===== src/rtl/iterative_divider.sv =====
`default_nettype none
// ============================================================================
// Module   : iterative_divider
// Brief    : Multi-cycle restoring divider with RISC-V DIV/DIVU/REM/REMU results.
// Revision : 1.0
// ============================================================================
module iterative_divider #(
    parameter int WIDTH = 32
) (
    input  logic             clk,
    input  logic             rst_n,
    input  logic             start,
    input  logic             is_signed,
    input  logic [WIDTH-1:0] input1,
    input  logic [WIDTH-1:0] input2,
    output logic             busy,
    output logic             done,
    output logic [WIDTH-1:0] quotient,
    output logic [WIDTH-1:0] remainder
);

    localparam int CW = $clog2(WIDTH + 1);
    localparam logic [CW-1:0] c_LAST    = CW'(WIDTH - 1);
    localparam logic [CW-1:0] c_CNT_ONE = CW'(1);

    typedef enum logic [1:0] {
        S_IDLE = 2'd0,
        S_CALC = 2'd1,
        S_FIX  = 2'd2
    } state_t;

    state_t           r_state;
    state_t           w_next;
    logic [CW-1:0]    r_count;
    logic [WIDTH-1:0] r_rem;
    logic [WIDTH-1:0] r_quo;
    logic [WIDTH-1:0] r_div_mag;
    logic [WIDTH-1:0] r_orig_dividend;
    logic             r_div_zero;
    logic             r_q_neg;
    logic             r_r_neg;
    logic             r_busy;
    logic             r_done;
    logic [WIDTH-1:0] r_quotient;
    logic [WIDTH-1:0] r_remainder;

    logic             w_accept;
    logic [WIDTH-1:0] w_mag1;
    logic [WIDTH-1:0] w_mag2;
    logic [WIDTH:0]   w_shift;
    logic [WIDTH:0]   w_trial;

    assign w_accept = (r_state == S_IDLE) && start;
    assign w_mag1   = (is_signed && input1[WIDTH-1]) ? (-input1) : input1;
    assign w_mag2   = (is_signed && input2[WIDTH-1]) ? (-input2) : input2;
    // Partial remainder gains the next dividend bit; the extra MSB is the trial sign.
    assign w_shift  = {r_rem, r_quo[WIDTH-1]};
    assign w_trial  = w_shift - {1'b0, r_div_mag};

    always_ff @(posedge clk or negedge rst_n) begin
        if (!rst_n) begin
            r_state <= S_IDLE;
        end else begin
            r_state <= w_next;
        end
    end

    always_comb begin
        w_next = r_state;
        case (r_state)
            S_IDLE:  if (start) w_next = S_CALC;
            S_CALC:  if (r_count == c_LAST) w_next = S_FIX;
            S_FIX:   w_next = S_IDLE;
            default: w_next = S_IDLE;
        endcase
    end

    always_ff @(posedge clk or negedge rst_n) begin
        if (!rst_n) begin
            r_count         <= '0;
            r_rem           <= '0;
            r_quo           <= '0;
            r_div_mag       <= '0;
            r_orig_dividend <= '0;
            r_div_zero      <= 1'b0;
            r_q_neg         <= 1'b0;
            r_r_neg         <= 1'b0;
            r_busy          <= 1'b0;
            r_done          <= 1'b0;
            r_quotient      <= '0;
            r_remainder     <= '0;
        end else begin
            r_done <= 1'b0;
            case (r_state)
                S_IDLE: begin
                    if (w_accept) begin
                        r_orig_dividend <= input1;
                        r_div_zero      <= (input2 == '0);
                        r_q_neg         <= is_signed && (input1[WIDTH-1] ^ input2[WIDTH-1]);
                        r_r_neg         <= is_signed && input1[WIDTH-1];
                        r_quo           <= w_mag1;
                        r_div_mag       <= w_mag2;
                        r_rem           <= '0;
                        r_count         <= '0;
                        r_busy          <= 1'b1;
                    end
                end
                S_CALC: begin
                    if (!w_trial[WIDTH]) begin
                        r_rem <= w_trial[WIDTH-1:0];
                        r_quo <= {r_quo[WIDTH-2:0], 1'b1};
                    end else begin
                        r_rem <= w_shift[WIDTH-1:0];
                        r_quo <= {r_quo[WIDTH-2:0], 1'b0};
                    end
                    r_count <= r_count + c_CNT_ONE;
                end
                S_FIX: begin
                    // Divide by zero bypasses sign correction entirely.
                    if (r_div_zero) begin
                        r_quotient  <= '1;
                        r_remainder <= r_orig_dividend;
                    end else begin
                        r_quotient  <= r_q_neg ? (-r_quo) : r_quo;
                        r_remainder <= r_r_neg ? (-r_rem) : r_rem;
                    end
                    r_done <= 1'b1;
                    r_busy <= 1'b0;
                end
                default: begin
                    r_busy <= 1'b0;
                end
            endcase
        end
    end

    assign busy      = r_busy;
    assign done      = r_done;
    assign quotient  = r_quotient;
    assign remainder = r_remainder;

endmodule
`default_nettype wire


===== config.mk =====
export PLATFORM = ihp-sg13g2
export DESIGN_NAME = iterative_divider
export DESIGN_NICKNAME = d
export VERILOG_FILES = /design/src/rtl/iterative_divider.sv
export SDC_FILE = /design/constraint.sdc
export NUM_CORES = 1
export LEC_CHECK = 0
export BUFFER_PORTS_ARGS = -buffer_cell sg13g2_buf_4
export CAP_MARGIN = 10
export CORE_UTILIZATION = 55
export DETAILED_ROUTE_END_ITERATION = 12
export GPL_ROUTABILITY_DRIVEN = 0
export PLACE_DENSITY = 0.78
export SLEW_MARGIN = 5
export SYNTH_ARGS = -nofsm -noshare
export SYNTH_HDL_FRONTEND = slang
export SYNTH_SLANG_ARGS = --single-unit

===== constraint.sdc =====
create_clock -name clk -period 2.15 [get_ports clk]
set_input_delay 0.3225 -clock clk [delete_from_list [all_inputs] [get_ports clk]]
set_output_delay 0.3225 -clock clk [all_outputs]
set_load 0.05 [all_outputs]

==> results of run 1 <==
[report_power, final]
group	internal (W)	switching, W
sequential	0.00725	0.000852
combinational	0.00415	0.00461
clock	0.00208	0.00111
total	0.0135	0.00657
[layer usage]
| metal | GRT usage, % | part of all wire, % |
|---|---|---|
| Metal3 | 17.4 | 44 |
| Metal5 | 0 | 0.054 |
| Metal2 | 27.6 | 51 |
| Metal4 | 0.239 | 5.3 |
[through the flow]
stage / total power [W] / cell area, um^2 / instances / util [%] / hold WS [ps]
final: 0.0201 / 28400 / 1948 / 67.5 / 219
after global routing: 0.0212 / 28400 / 1948 / 67.5 / 189
after CTS: 0.0193 / 28000 / 1932 / 66.5 / 204
after detailed placement: 0.0158 / 26300 / 1866 / 62.5 / 277
after global placement: 0.0155 / 26300 / 1865 / 62.5 / 273
after floorplan: 0.0136 / 23600 / 1610 / - / 263
[worst paths after layout]
kind	from	to	slack (ps)	cells past startpoint
max	r_quo[31]	r_rem[3]	-120	19
min	input2[31]	r_div_mag[31]	220	3
max reg2reg	r_quo[31]	r_rem[3]	-120	19
min reg2reg	remainder[4]	remainder[4]	280	2
max in group asynchronous	rst_n	r_count[1]	1230	4
min in group asynchronous	rst_n	r_div_mag[6]	270	1
[logic make-up after synthesis]
kind of cell | Yosys count | share of synthesized area (%)
XOR/XNOR | 171 | 10.5
flip-flops | 205 | 42.6
AO/OA/AOI/OAI | 362 | 14.9
buffers and inverters | 228 | 7.01
multiplexers | 32 | 2.47
AND/OR/NAND/NOR | 612 | 22.5
[cell usage after synthesis (13+ instances only)]
cell / number / area (um^2)
sg13g2_nor2_1: 131 / 951
sg13g2_a21o_1: 21 / 267
sg13g2_nand2b_1: 46 / 417
sg13g2_nand2_1: 211 / 1530
sg13g2_inv_1: 89 / 484
sg13g2_a22oi_1: 48 / 521
sg13g2_nor3_1: 31 / 281
sg13g2_a21oi_1: 85 / 771
sg13g2_or2_1: 23 / 209
sg13g2_nand3_1: 39 / 354
sg13g2_and2_1: 17 / 154
sg13g2_xor2_1: 66 / 958
sg13g2_mux2_1: 32 / 581
sg13g2_dfrbpq_1: 205 / 10000
sg13g2_nor4_1: 16 / 174
sg13g2_or4_1: 13 / 189
sg13g2_buf_1: 119 / 864
sg13g2_xnor2_1: 105 / 1520
sg13g2_o21ai_1: 197 / 1790
sg13g2_nor2b_1: 31 / 281
[state kept, by name, indices dropped and copies added (netlist names)]
| register | cells |
|---|---|
| r_div_zero | 1 |
| r_rem | 32 |
| r_quo | 32 |
| done | 1 |
| r_div_mag | 32 |
| busy | 1 |
| quotient | 32 |
| r_r_neg | 1 |
| r_state | 2 |
| r_q_neg | 1 |
| remainder | 32 |
| r_count | 6 |
| r_orig_dividend | 32 |
[worst max-delay path: stages (launching register included)]
cell and delay, ps:
sg13g2_dfrbpq_2 190, sg13g2_nand2b_1 120, sg13g2_a21oi_2 90, sg13g2_o21ai_1 100, sg13g2_buf_2 110, sg13g2_a221oi_1 170
sg13g2_buf_1 110, sg13g2_o21ai_1 60, sg13g2_buf_2 100, sg13g2_nand2_2 60, sg13g2_buf_1 70, sg13g2_a21o_1 110
sg13g2_a22oi_1 70, sg13g2_or4_1 250, sg13g2_buf_8 110, sg13g2_buf_2 80, sg13g2_buf_8 80, sg13g2_nor2_2 50
sg13g2_xnor2_1 80, sg13g2_o21ai_1 110
[area by class of cell]
cell class                 count  area, um^2
fill                        2061       13700
multi-input combinational   1177       12100
sequential                   205       10100
timing repair buffer         443        4390
clock buffer                  34        1410
inverter                      89         488
[what timing repair did]
action | in CTS | in global routing
setup buffers | 34 | 26
gates resized for setup | 9 | 63
pin swaps | 20 | 65
endpoints found under the setup margin | 30 | 42
==> flow_metrics.tcl, run 1 <==
set metrics [dict create \
    cts.htree.levels 2 \
    final.setup_skew_ps 9.64 \
    unique_masters_post_synth 35 \
    antenna_violating_nets_post_route 0 \
    max_slew.worst_pin.slew_ps 424 \
    layout.cells.most_common_list "sg13g2_buf_1 (282), sg13g2_nand2_1 (208), sg13g2_o21ai_1 (197), sg13g2_dfrbpq_1 (193), sg13g2_buf_4 (138)" \
    max-vdd-ir-drop_mv 20.8 \
    slew_viol_final 0 \
    postSynthNetCount 1678 \
    clk_pin_slew_ps 30 \
    synth_ff_type "sg13g2_dfrbpq_1" \
    finalNetCount 2015 \
    vias 12205 \
    grt_pass1_wl_um 77800 \
    cp.required_ps 2320 \
    cap_viol_max_count 0 \
    max_fanout_violation_count 0 \
    critical_path.endpoint_type "register" \
    well_tap_count 0 \
    clock_latency_ps 300 \
    numClockSinks 205 \
    detailed_placer_s_ending_hpwl_um 39300 \
    netlist_area_um2 23600 \
    violations "setup timing" \
    timing.critical_path.fanout_max 7 \
    drt_first_iter_violations 748 \
    die_w_um 242 \
    status "complete, but fails checks" \
    vias_per_cell 6.27 \
    final_layout_size_suffix_gt1_share_pct 13.9 \
    layout_worst_path_cycle_share_pct 106 \
    remaining_drc_errors 0 \
    layout-area-overhead-vs-synth_pct 20.7 \
    critical_path_arrival_ps 2440 \
    clk_path_buf_depth 3 \
    drt-pass1-iter-count 5 \
    clock_tree_from_tritoncts "done" \
    postSynthCellCount 1610 \
    synth.yosys.seq_area_share_pct 42.6 \
    power_per_cell_area_nw_per_um2 706 \
    detailed_routed_wire_length_on_metal4_um 2650 \
    startpoint_type "register" \
    global_route.overflow_total 0 \
    largest_net_degree_at_the_start_of_global_routing 9 \
    setup_total_negative_slack_ps -2170 \
    grt.total_usage_pct 11.1 \
    floorplan.die_area_um2 58500 \
    synth-warning-count 1 \
    power.leakage_nw 1050 \
    die_height_um 242 \
    cts.root.buffer_cell "sg13g2_buf_8" \
    avgSynthCellArea_um2 14.6 \
    ios 134 \
    worstHoldPathType "in -> reg" \
    fmax_mhz 440 \
    initial_utilization_pct 55.9 \
    finalWorstSetupSlack_ps -125 \
    via_count_of_the_first_global_routing_pass 11724 \
    drt-metal2-wl_um 25300 \
    design.core.area_um2 42100 \
    dpl_worst_slack_ps -172 \
    wire_per_inst_um 25.7 \
    numCtsBuffers 31 \
    antenna_cells 0 \
    amount_of_wire_on_metal3_after_detailed_routing_um 22000 \
    critical_path_class "reg -> reg" \
    detail_route.wirelength_um 50000 \
    placement.io_buffers 133 \
    unrepaired_setup_endpoints_after_global_routing "yes" \
    final_hold_violation_count 0 \
    synth.ff_latch_count 205 \
    post_cts_hold_buffer_count 0 \
    fin_crit_ps 2270 \
    antenna_found_initial 0 \
    slew_headroom_pct 83.1 \
    rows 54 \
    most_common_library_cell_in_the_layout_ignoring_fill_and_taps "sg13g2_buf_1" \
    finalSetupViolations 30 \
]
Note: power is estimated with default switching activity, not from simulation.
==> inputs of run 2 (changes only) <==
--- a/config.mk
+++ b/config.mk
@@ -5,12 +5,12 @@
 export SDC_FILE = /design/constraint.sdc
 export NUM_CORES = 1
 export LEC_CHECK = 0
-export BUFFER_PORTS_ARGS = -buffer_cell sg13g2_buf_4
+export BUFFER_PORTS_ARGS = -buffer_cell sg13g2_buf_2
 export CAP_MARGIN = 10
 export CORE_UTILIZATION = 55
 export DETAILED_ROUTE_END_ITERATION = 12
 export GPL_ROUTABILITY_DRIVEN = 0
-export PLACE_DENSITY = 0.78
+export PLACE_DENSITY = 0.75
 export SLEW_MARGIN = 5
 export SYNTH_ARGS = -nofsm -noshare
 export SYNTH_HDL_FRONTEND = slang
==> constraint.sdc (replaced) <==
create_clock -name clk -period 2.83 [get_ports clk]
set_input_delay 0 -clock clk [delete_from_list [all_inputs] [get_ports clk]]
set_output_delay 0 -clock clk [all_outputs]
set_load 0.05 [all_outputs]
==> flow_metrics.tcl, run 2 (synthesized netlist as in run 1, its figures left out) <==
set metrics [dict create \
    status "complete, no violations" \
    finalSetupViolations 0 \
    cp.required_ps 3000 \
    detail_route.wirelength_um 50200 \
    grtUsagemetal4_pct 0.262 \
    remaining_drc_errors 0 \
    rows 54 \
    critical_path.top_delay_family "simple AND/OR/NAND/NOR gates" \
    clock_latency_ps 310 \
    fin_area_um2 27200 \
    antenna_violating_nets_post_route 0 \
    drt_first_iter_violations 810 \
    clk_pin_slew_ps 30 \
    cap_viol_max_count 0 \
    die_height_um 242 \
    vias 11857 \
    numCtsBuffers 31 \
    dpl_worst_slack_ps 354 \
    layout-area-overhead-vs-synth_pct 15.6 \
    grt_util_metal2_pct 28.3 \
    power.clock.fraction_pct 17.3 \
    pwr-share-seq_pct 44.9 \
    finalWorstSetupSlack_ps 149 \
    worst_path_max_delay_cell "sg13g2_dlygate4sd3_1" \
    gr-usage-metal3_pct 17.2 \
    final_hold_violation_count 0 \
    unrepaired_setup_endpoints_after_global_routing "no" \
    cp_slowest_stage_delay_ps 400 \
    most_common_library_cell_in_the_layout_ignoring_fill_and_taps "sg13g2_nand2_1" \
    clk_path_buf_depth 3 \
    slew_headroom_pct 82.1 \
    fmax_mhz 373 \
    final_layout_size_suffix_gt1_share_pct 10.2 \
    cts.root.buffer_cell "sg13g2_buf_8" \
    cell_internal_pwr_w 0.00947 \
    power_per_cell_area_nw_per_um2 515 \
    grt_max_usage_layer "Metal2" \
    final.setup_skew_ps 15.3 \
    antenna_found_initial 0 \
    numPlacedInstances 1747 \
    max_fanout_violation_count 0 \
    via_count_of_the_first_global_routing_pass 11506 \
    critical_path.startpoint "input2[1]" \
    grt_pass1_wl_um 78500 \
    slew_viol_final 0 \
    reg2reg_from "r_rem[11]" \
    layout.cells.most_common_list "sg13g2_nand2_1 (211), sg13g2_dfrbpq_1 (205), sg13g2_o21ai_1 (197), sg13g2_buf_1 (141), sg13g2_buf_2 (138)" \
    vias_per_cell 6.39 \
    max_slew.worst_pin.slew_ps 449 \
    critical_path.endpoint_type "register" \
    cell_by_cell_trace_of_the_critical_path "dlygate4sd3_1, buf_2, or4_1, or4_1, nor4_2, and4_1, nand4_1, buf_2, nor4_1, nor2b_1, nor2b_1, nand2b_1, nand2_1, nand3_1, dlygate4sd3_1, o21ai_1" \
    timing.hold.worst.start "start" \
    initial_utilization_pct 55.9 \
    pwr-share-comb_pct 37.8 \
    max-vdd-ir-drop_mv 9.95 \
    global_route.overflow_total 0 \
    p_switching_w 0.00456 \
    antenna_cells 0 \
    timing.critical_path.fanout_max 4 \
    fin_crit_ps 2680 \
    detailed_placer_s_ending_hpwl_um 38100 \
    die_w_um 242 \
    wire_per_inst_um 27.0 \
    design.core.area_um2 42100 \
    well_tap_count 0 \
    layout.cells.non_filler 1855 \
    layout_worst_path_cycle_share_pct 94.7 \
    floorplan.die_area_um2 58500 \
    drt-pass1-iter-count 5 \
    path_buf_inv 4 \
    critical_path_class "in -> reg" \
    setup_total_negative_slack_ps 0 \
    clock_tree_from_tritoncts "done" \
    placed_cell_area_um2 24600 \
    ios 134 \
    startpoint_type "input port" \
    critical_path_arrival_ps 2850 \
    grt.total_usage_pct 11.2 \
    largest_net_degree_at_the_start_of_global_routing 9 \
    cts.htree.levels 2 \
    fillers 2074 \
    numClockSinks 205 \
    swShare_pct 32.5 \
    placement.io_buffers 133 \
    finalNetCount 1922 \
    worstHoldPathType "in -> reg" \
    power.leakage_nw 1120 \
]
-- run 2: cell count changes in the layout (fill, tap and decap cells not counted), moves of 8 or more --
cell,previous run,this run
sg13g2_dfrbpq_2,12,0
sg13g2_nor3_2,8,0
sg13g2_nor3_1,23,31
sg13g2_a21oi_1,76,85
sg13g2_nor2_2,21,1
sg13g2_buf_4,138,0
sg13g2_a21oi_2,9,0
sg13g2_nor2_1,111,131
sg13g2_buf_1,282,141
sg13g2_buf_8,15,6
sg13g2_dfrbpq_1,193,205
sg13g2_dlygate4sd3_1,0,71
sg13g2_buf_2,14,138
-- run 2: final timing paths --
path	end	slack, ps	cells past startpoint
max reg2reg	r_rem[4]	290	13
min in group asynchronous	r_div_mag[13]	340	2
max	r_div_mag[31]	150	16
min reg2reg	remainder[3]	290	2
max in group asynchronous	quotient[2]	1580	6
min	r_quo[0]	170	4
-- run 2: tightest hold or removal path, delay by kind of cell --
kind / cells / cell delay (ps)
AND/OR/NAND/NOR: 2 / 200
multiplexers: 1 / 160
buffers and inverters: 1 / 70
-- run 2: what timing repair did --
item | in CTS | in global routing
endpoints found under the setup margin | 0 | 1
hold buffers | 71 | 0
setup buffers | 0 | 3
hold endpoints to repair | 76 | 0
gates resized for setup | 0 | 0
-- run 2: cell type report --
class	instances	area [um^2]	share of cell area (%)
Inverter	89	484	1.78
Clock buffer	34	1410	5.18
Sequential cell	205	10000	36.9
Timing Repair Buffer	350	3430	12.6
Multi-Input combinational cell	1177	11900	43.6
-- run 2: per-layer routing --
metal	up-vias	share of wire [%]	wire (um)
Metal1	6012	-	-
Metal2	5500	52	25900
Metal3	339	44	21900
Metal4	6	4.5	2270
Metal5	-	0.026	13
-- run 2: power by group through the flow --
stage	clock (W)	combinational (W)	sequential (W)
detailed placement	0	0.00515	0.00631
floorplan	0	0.00442	0.00594
global placement	0	0.00503	0.00627
CTS	0.00244	0.00524	0.00628
finish	0.00243	0.00530	0.00630
global route	0.00255	0.00588	0.00641
-- run 2: metrics by stage --
| stage | power, W | hold slack [ps] | utilization, % |
|---|---|---|---|
| floorplan | 0.0104 | 95.6 | - |
| global placement | 0.0113 | 205 | 58.5 |
| detailed placement | 0.0115 | 214 | 58.5 |
| CTS | 0.0140 | 155 | 64.6 |
| global route | 0.0148 | 172 | 64.6 |
| finish | 0.0140 | 172 | 64.6 |
==> inputs of run 3 (changes only) <==
--- a/config.mk
+++ b/config.mk
@@ -10,7 +10,7 @@
 export CORE_UTILIZATION = 55
 export DETAILED_ROUTE_END_ITERATION = 12
 export GPL_ROUTABILITY_DRIVEN = 0
-export PLACE_DENSITY = 0.75
+export PLACE_DENSITY = 0.87
 export SLEW_MARGIN = 5
 export SYNTH_ARGS = -nofsm -noshare
 export SYNTH_HDL_FRONTEND = slang
==> flow_metrics.tcl, run 3 (synthesized netlist as in run 1, its figures left out) <==
set metrics [dict create \
    critical_path_class "reg -> reg" \
    layout.cells.non_filler 1853 \
    cp_slowest_stage_delay_ps 320 \
    layout_worst_path_cycle_share_pct 89.8 \
    cell_by_cell_trace_of_the_critical_path "nand2b_1, nand3_1, o21ai_1, a221oi_1, o21ai_1, nand2_1, a21oi_1, nor4_1, or4_1, buf_4, buf_1, nor2_1, xnor2_1, o21ai_1" \
    post-route-util_pct 64.6 \
    placed_cell_area_um2 24700 \
    well_tap_count 0 \
    slew_headroom_pct 80.2 \
    cell_occurring_most_often_along_the_worst_timing_path "sg13g2_o21ai_1" \
    slew_viol_final 0 \
    antenna_found_initial 0 \
    max_slew.worst_pin.slew_ps 496 \
    via_count_of_the_first_global_routing_pass 11565 \
    critical_path_arrival_ps 2710 \
    cts.root.buffer_cell "sg13g2_buf_8" \
    numPlacedInstances 1750 \
    p_switching_w 0.00465 \
    timing.hold.worst.start "start" \
    power.leakage_nw 1130 \
    detailed_placer_s_ending_hpwl_um 37500 \
    grt_pass1_wl_um 78200 \
    vias_per_cell 6.58 \
    swShare_pct 32.9 \
    power_per_cell_area_nw_per_um2 520 \
    startpoint_type "register" \
    max_fanout_violation_count 0 \
    max-vdd-ir-drop_mv 19.9 \
    total_power_w 0.0141 \
    ios 134 \
    cell_internal_pwr_w 0.00949 \
    detail_route.wirelength_um 50500 \
    layout-area-overhead-vs-synth_pct 15.5 \
    pwr-share-seq_pct 44.6 \
    numCtsBuffers 31 \
    timing.critical_path.fanout_max 8 \
    unrepaired_setup_endpoints_after_global_routing "no" \
    setup_total_negative_slack_ps 0 \
    fin_area_um2 27200 \
    fin_crit_ps 2540 \
    finalSetupViolations 0 \
    final.setup_skew_ps 13.7 \
    vias 12198 \
    drt-pass1-iter-count 5 \
    grt.total_usage_pct 11.1 \
    reg2reg_from "r_rem[2]" \
    wire_per_inst_um 27.3 \
    design.core.area_um2 42100 \
    clk_path_buf_depth 3 \
    largest_net_degree_at_the_start_of_global_routing 9 \
    ctsResizeCount 0 \
    rows 54 \
    finalNetCount 1920 \
    clock_latency_ps 310 \
    antenna_cells 0 \
    power.clock.fraction_pct 17.3 \
    final_layout_size_suffix_gt1_share_pct 10.2 \
    cp.required_ps 3000 \
    cap_viol_max_count 0 \
    layout.cells.most_common_list "sg13g2_nand2_1 (211), sg13g2_dfrbpq_1 (205), sg13g2_o21ai_1 (197), sg13g2_buf_1 (141), sg13g2_buf_2 (137)" \
    die_height_um 242 \
    initial_utilization_pct 55.9 \
    numClockSinks 205 \
    fmax_mhz 393 \
    placement.io_buffers 133 \
    global_route.overflow_total 0 \
    status "complete, no violations" \
    most_common_library_cell_in_the_layout_ignoring_fill_and_taps "sg13g2_nand2_1" \
    antenna_violating_nets_post_route 0 \
    floorplan.die_area_um2 58500 \
    critical_path.startpoint "r_rem[2]" \
    remaining_drc_errors 0 \
    drt_first_iter_violations 747 \
    pwr-share-comb_pct 38.2 \
    clock_tree_from_tritoncts "done" \
    worstHoldPathType "in -> reg" \
    clk_pin_slew_ps 30 \
    die_w_um 242 \
    cts.htree.levels 2 \
    final_hold_violation_count 0 \
    worst_path_max_delay_cell "sg13g2_or4_1" \
    critical_path.endpoint_type "register" \
]
## run 3: cell types whose count changed in the layout (fill, tap and decap cells not counted)
cell | previous run | this run
sg13g2_buf_2 | 138 | 137
sg13g2_dlygate4sd3_1 | 71 | 69
sg13g2_buf_4 | 0 | 1
## run 3: timing repair
item / in CTS / in global routing
endpoints found under the hold margin: 73 / 0
hold buffers: 69 / 0
setup buffers: 0 / 0
## run 3: final timing paths
kind	endpoint	slack, ps	cells past startpoint
worst max-delay path	r_rem[0]	290	14
worst min-delay path	r_quo[0]	160	4
worst max register to register	r_rem[0]	290	14
worst min register to register	remainder[18]	290	2
max in group asynchronous	remainder[26]	1390	6
min in group asynchronous	remainder[8]	360	2
## run 3: per-layer routing
metal / vias to the layer above / GRT usage (%) / wire length (um)
Metal1: 6019 / - / -
Metal5: - / 0 / 15
Metal4: 4 / 0.538 / 3070
Metal3: 494 / 16.7 / 21600
Metal2: 5681 / 28.6 / 25800
## run 3: worst max-delay path, delay by kind of cell (launching register included)
kind,cells,cell delay [ps]
DFF,1,270
AOI/OAI and AO/OA,5,1000
xor gates and xnor gates,1,80
buffers and inverters,2,230
and+or+nand+nor,6,830
## run 3: final cells by class
| cell class | instances | area [um^2] |
|---|---|---|
| clock buffers | 34 | 1410 |
| fillers | 2036 | 14900 |
| inverters | 89 | 484 |
| multi-input cells | 1177 | 11900 |
| flip-flops and latches | 205 | 10000 |
| repair buffers | 348 | 3410 |
## run 3: metrics by stage
stage                     setup slack, ps  hold WS [ps]
after floorplan                       741          95.6
after global placement                474           195
after detailed placement              384           194
after CTS                             336           144
after global routing                 96.9           159
final                                 287           161
## run 3: power by group through the flow
stage                     Sequential (W)  Clock [W]  Combinational (W)
final                            0.00630    0.00244            0.00540
after global routing             0.00641    0.00254            0.00594
after CTS                        0.00628    0.00243            0.00530
after detailed placement         0.00630          0            0.00518
after global placement           0.00625          0            0.00499
after floorplan                  0.00594          0            0.00442
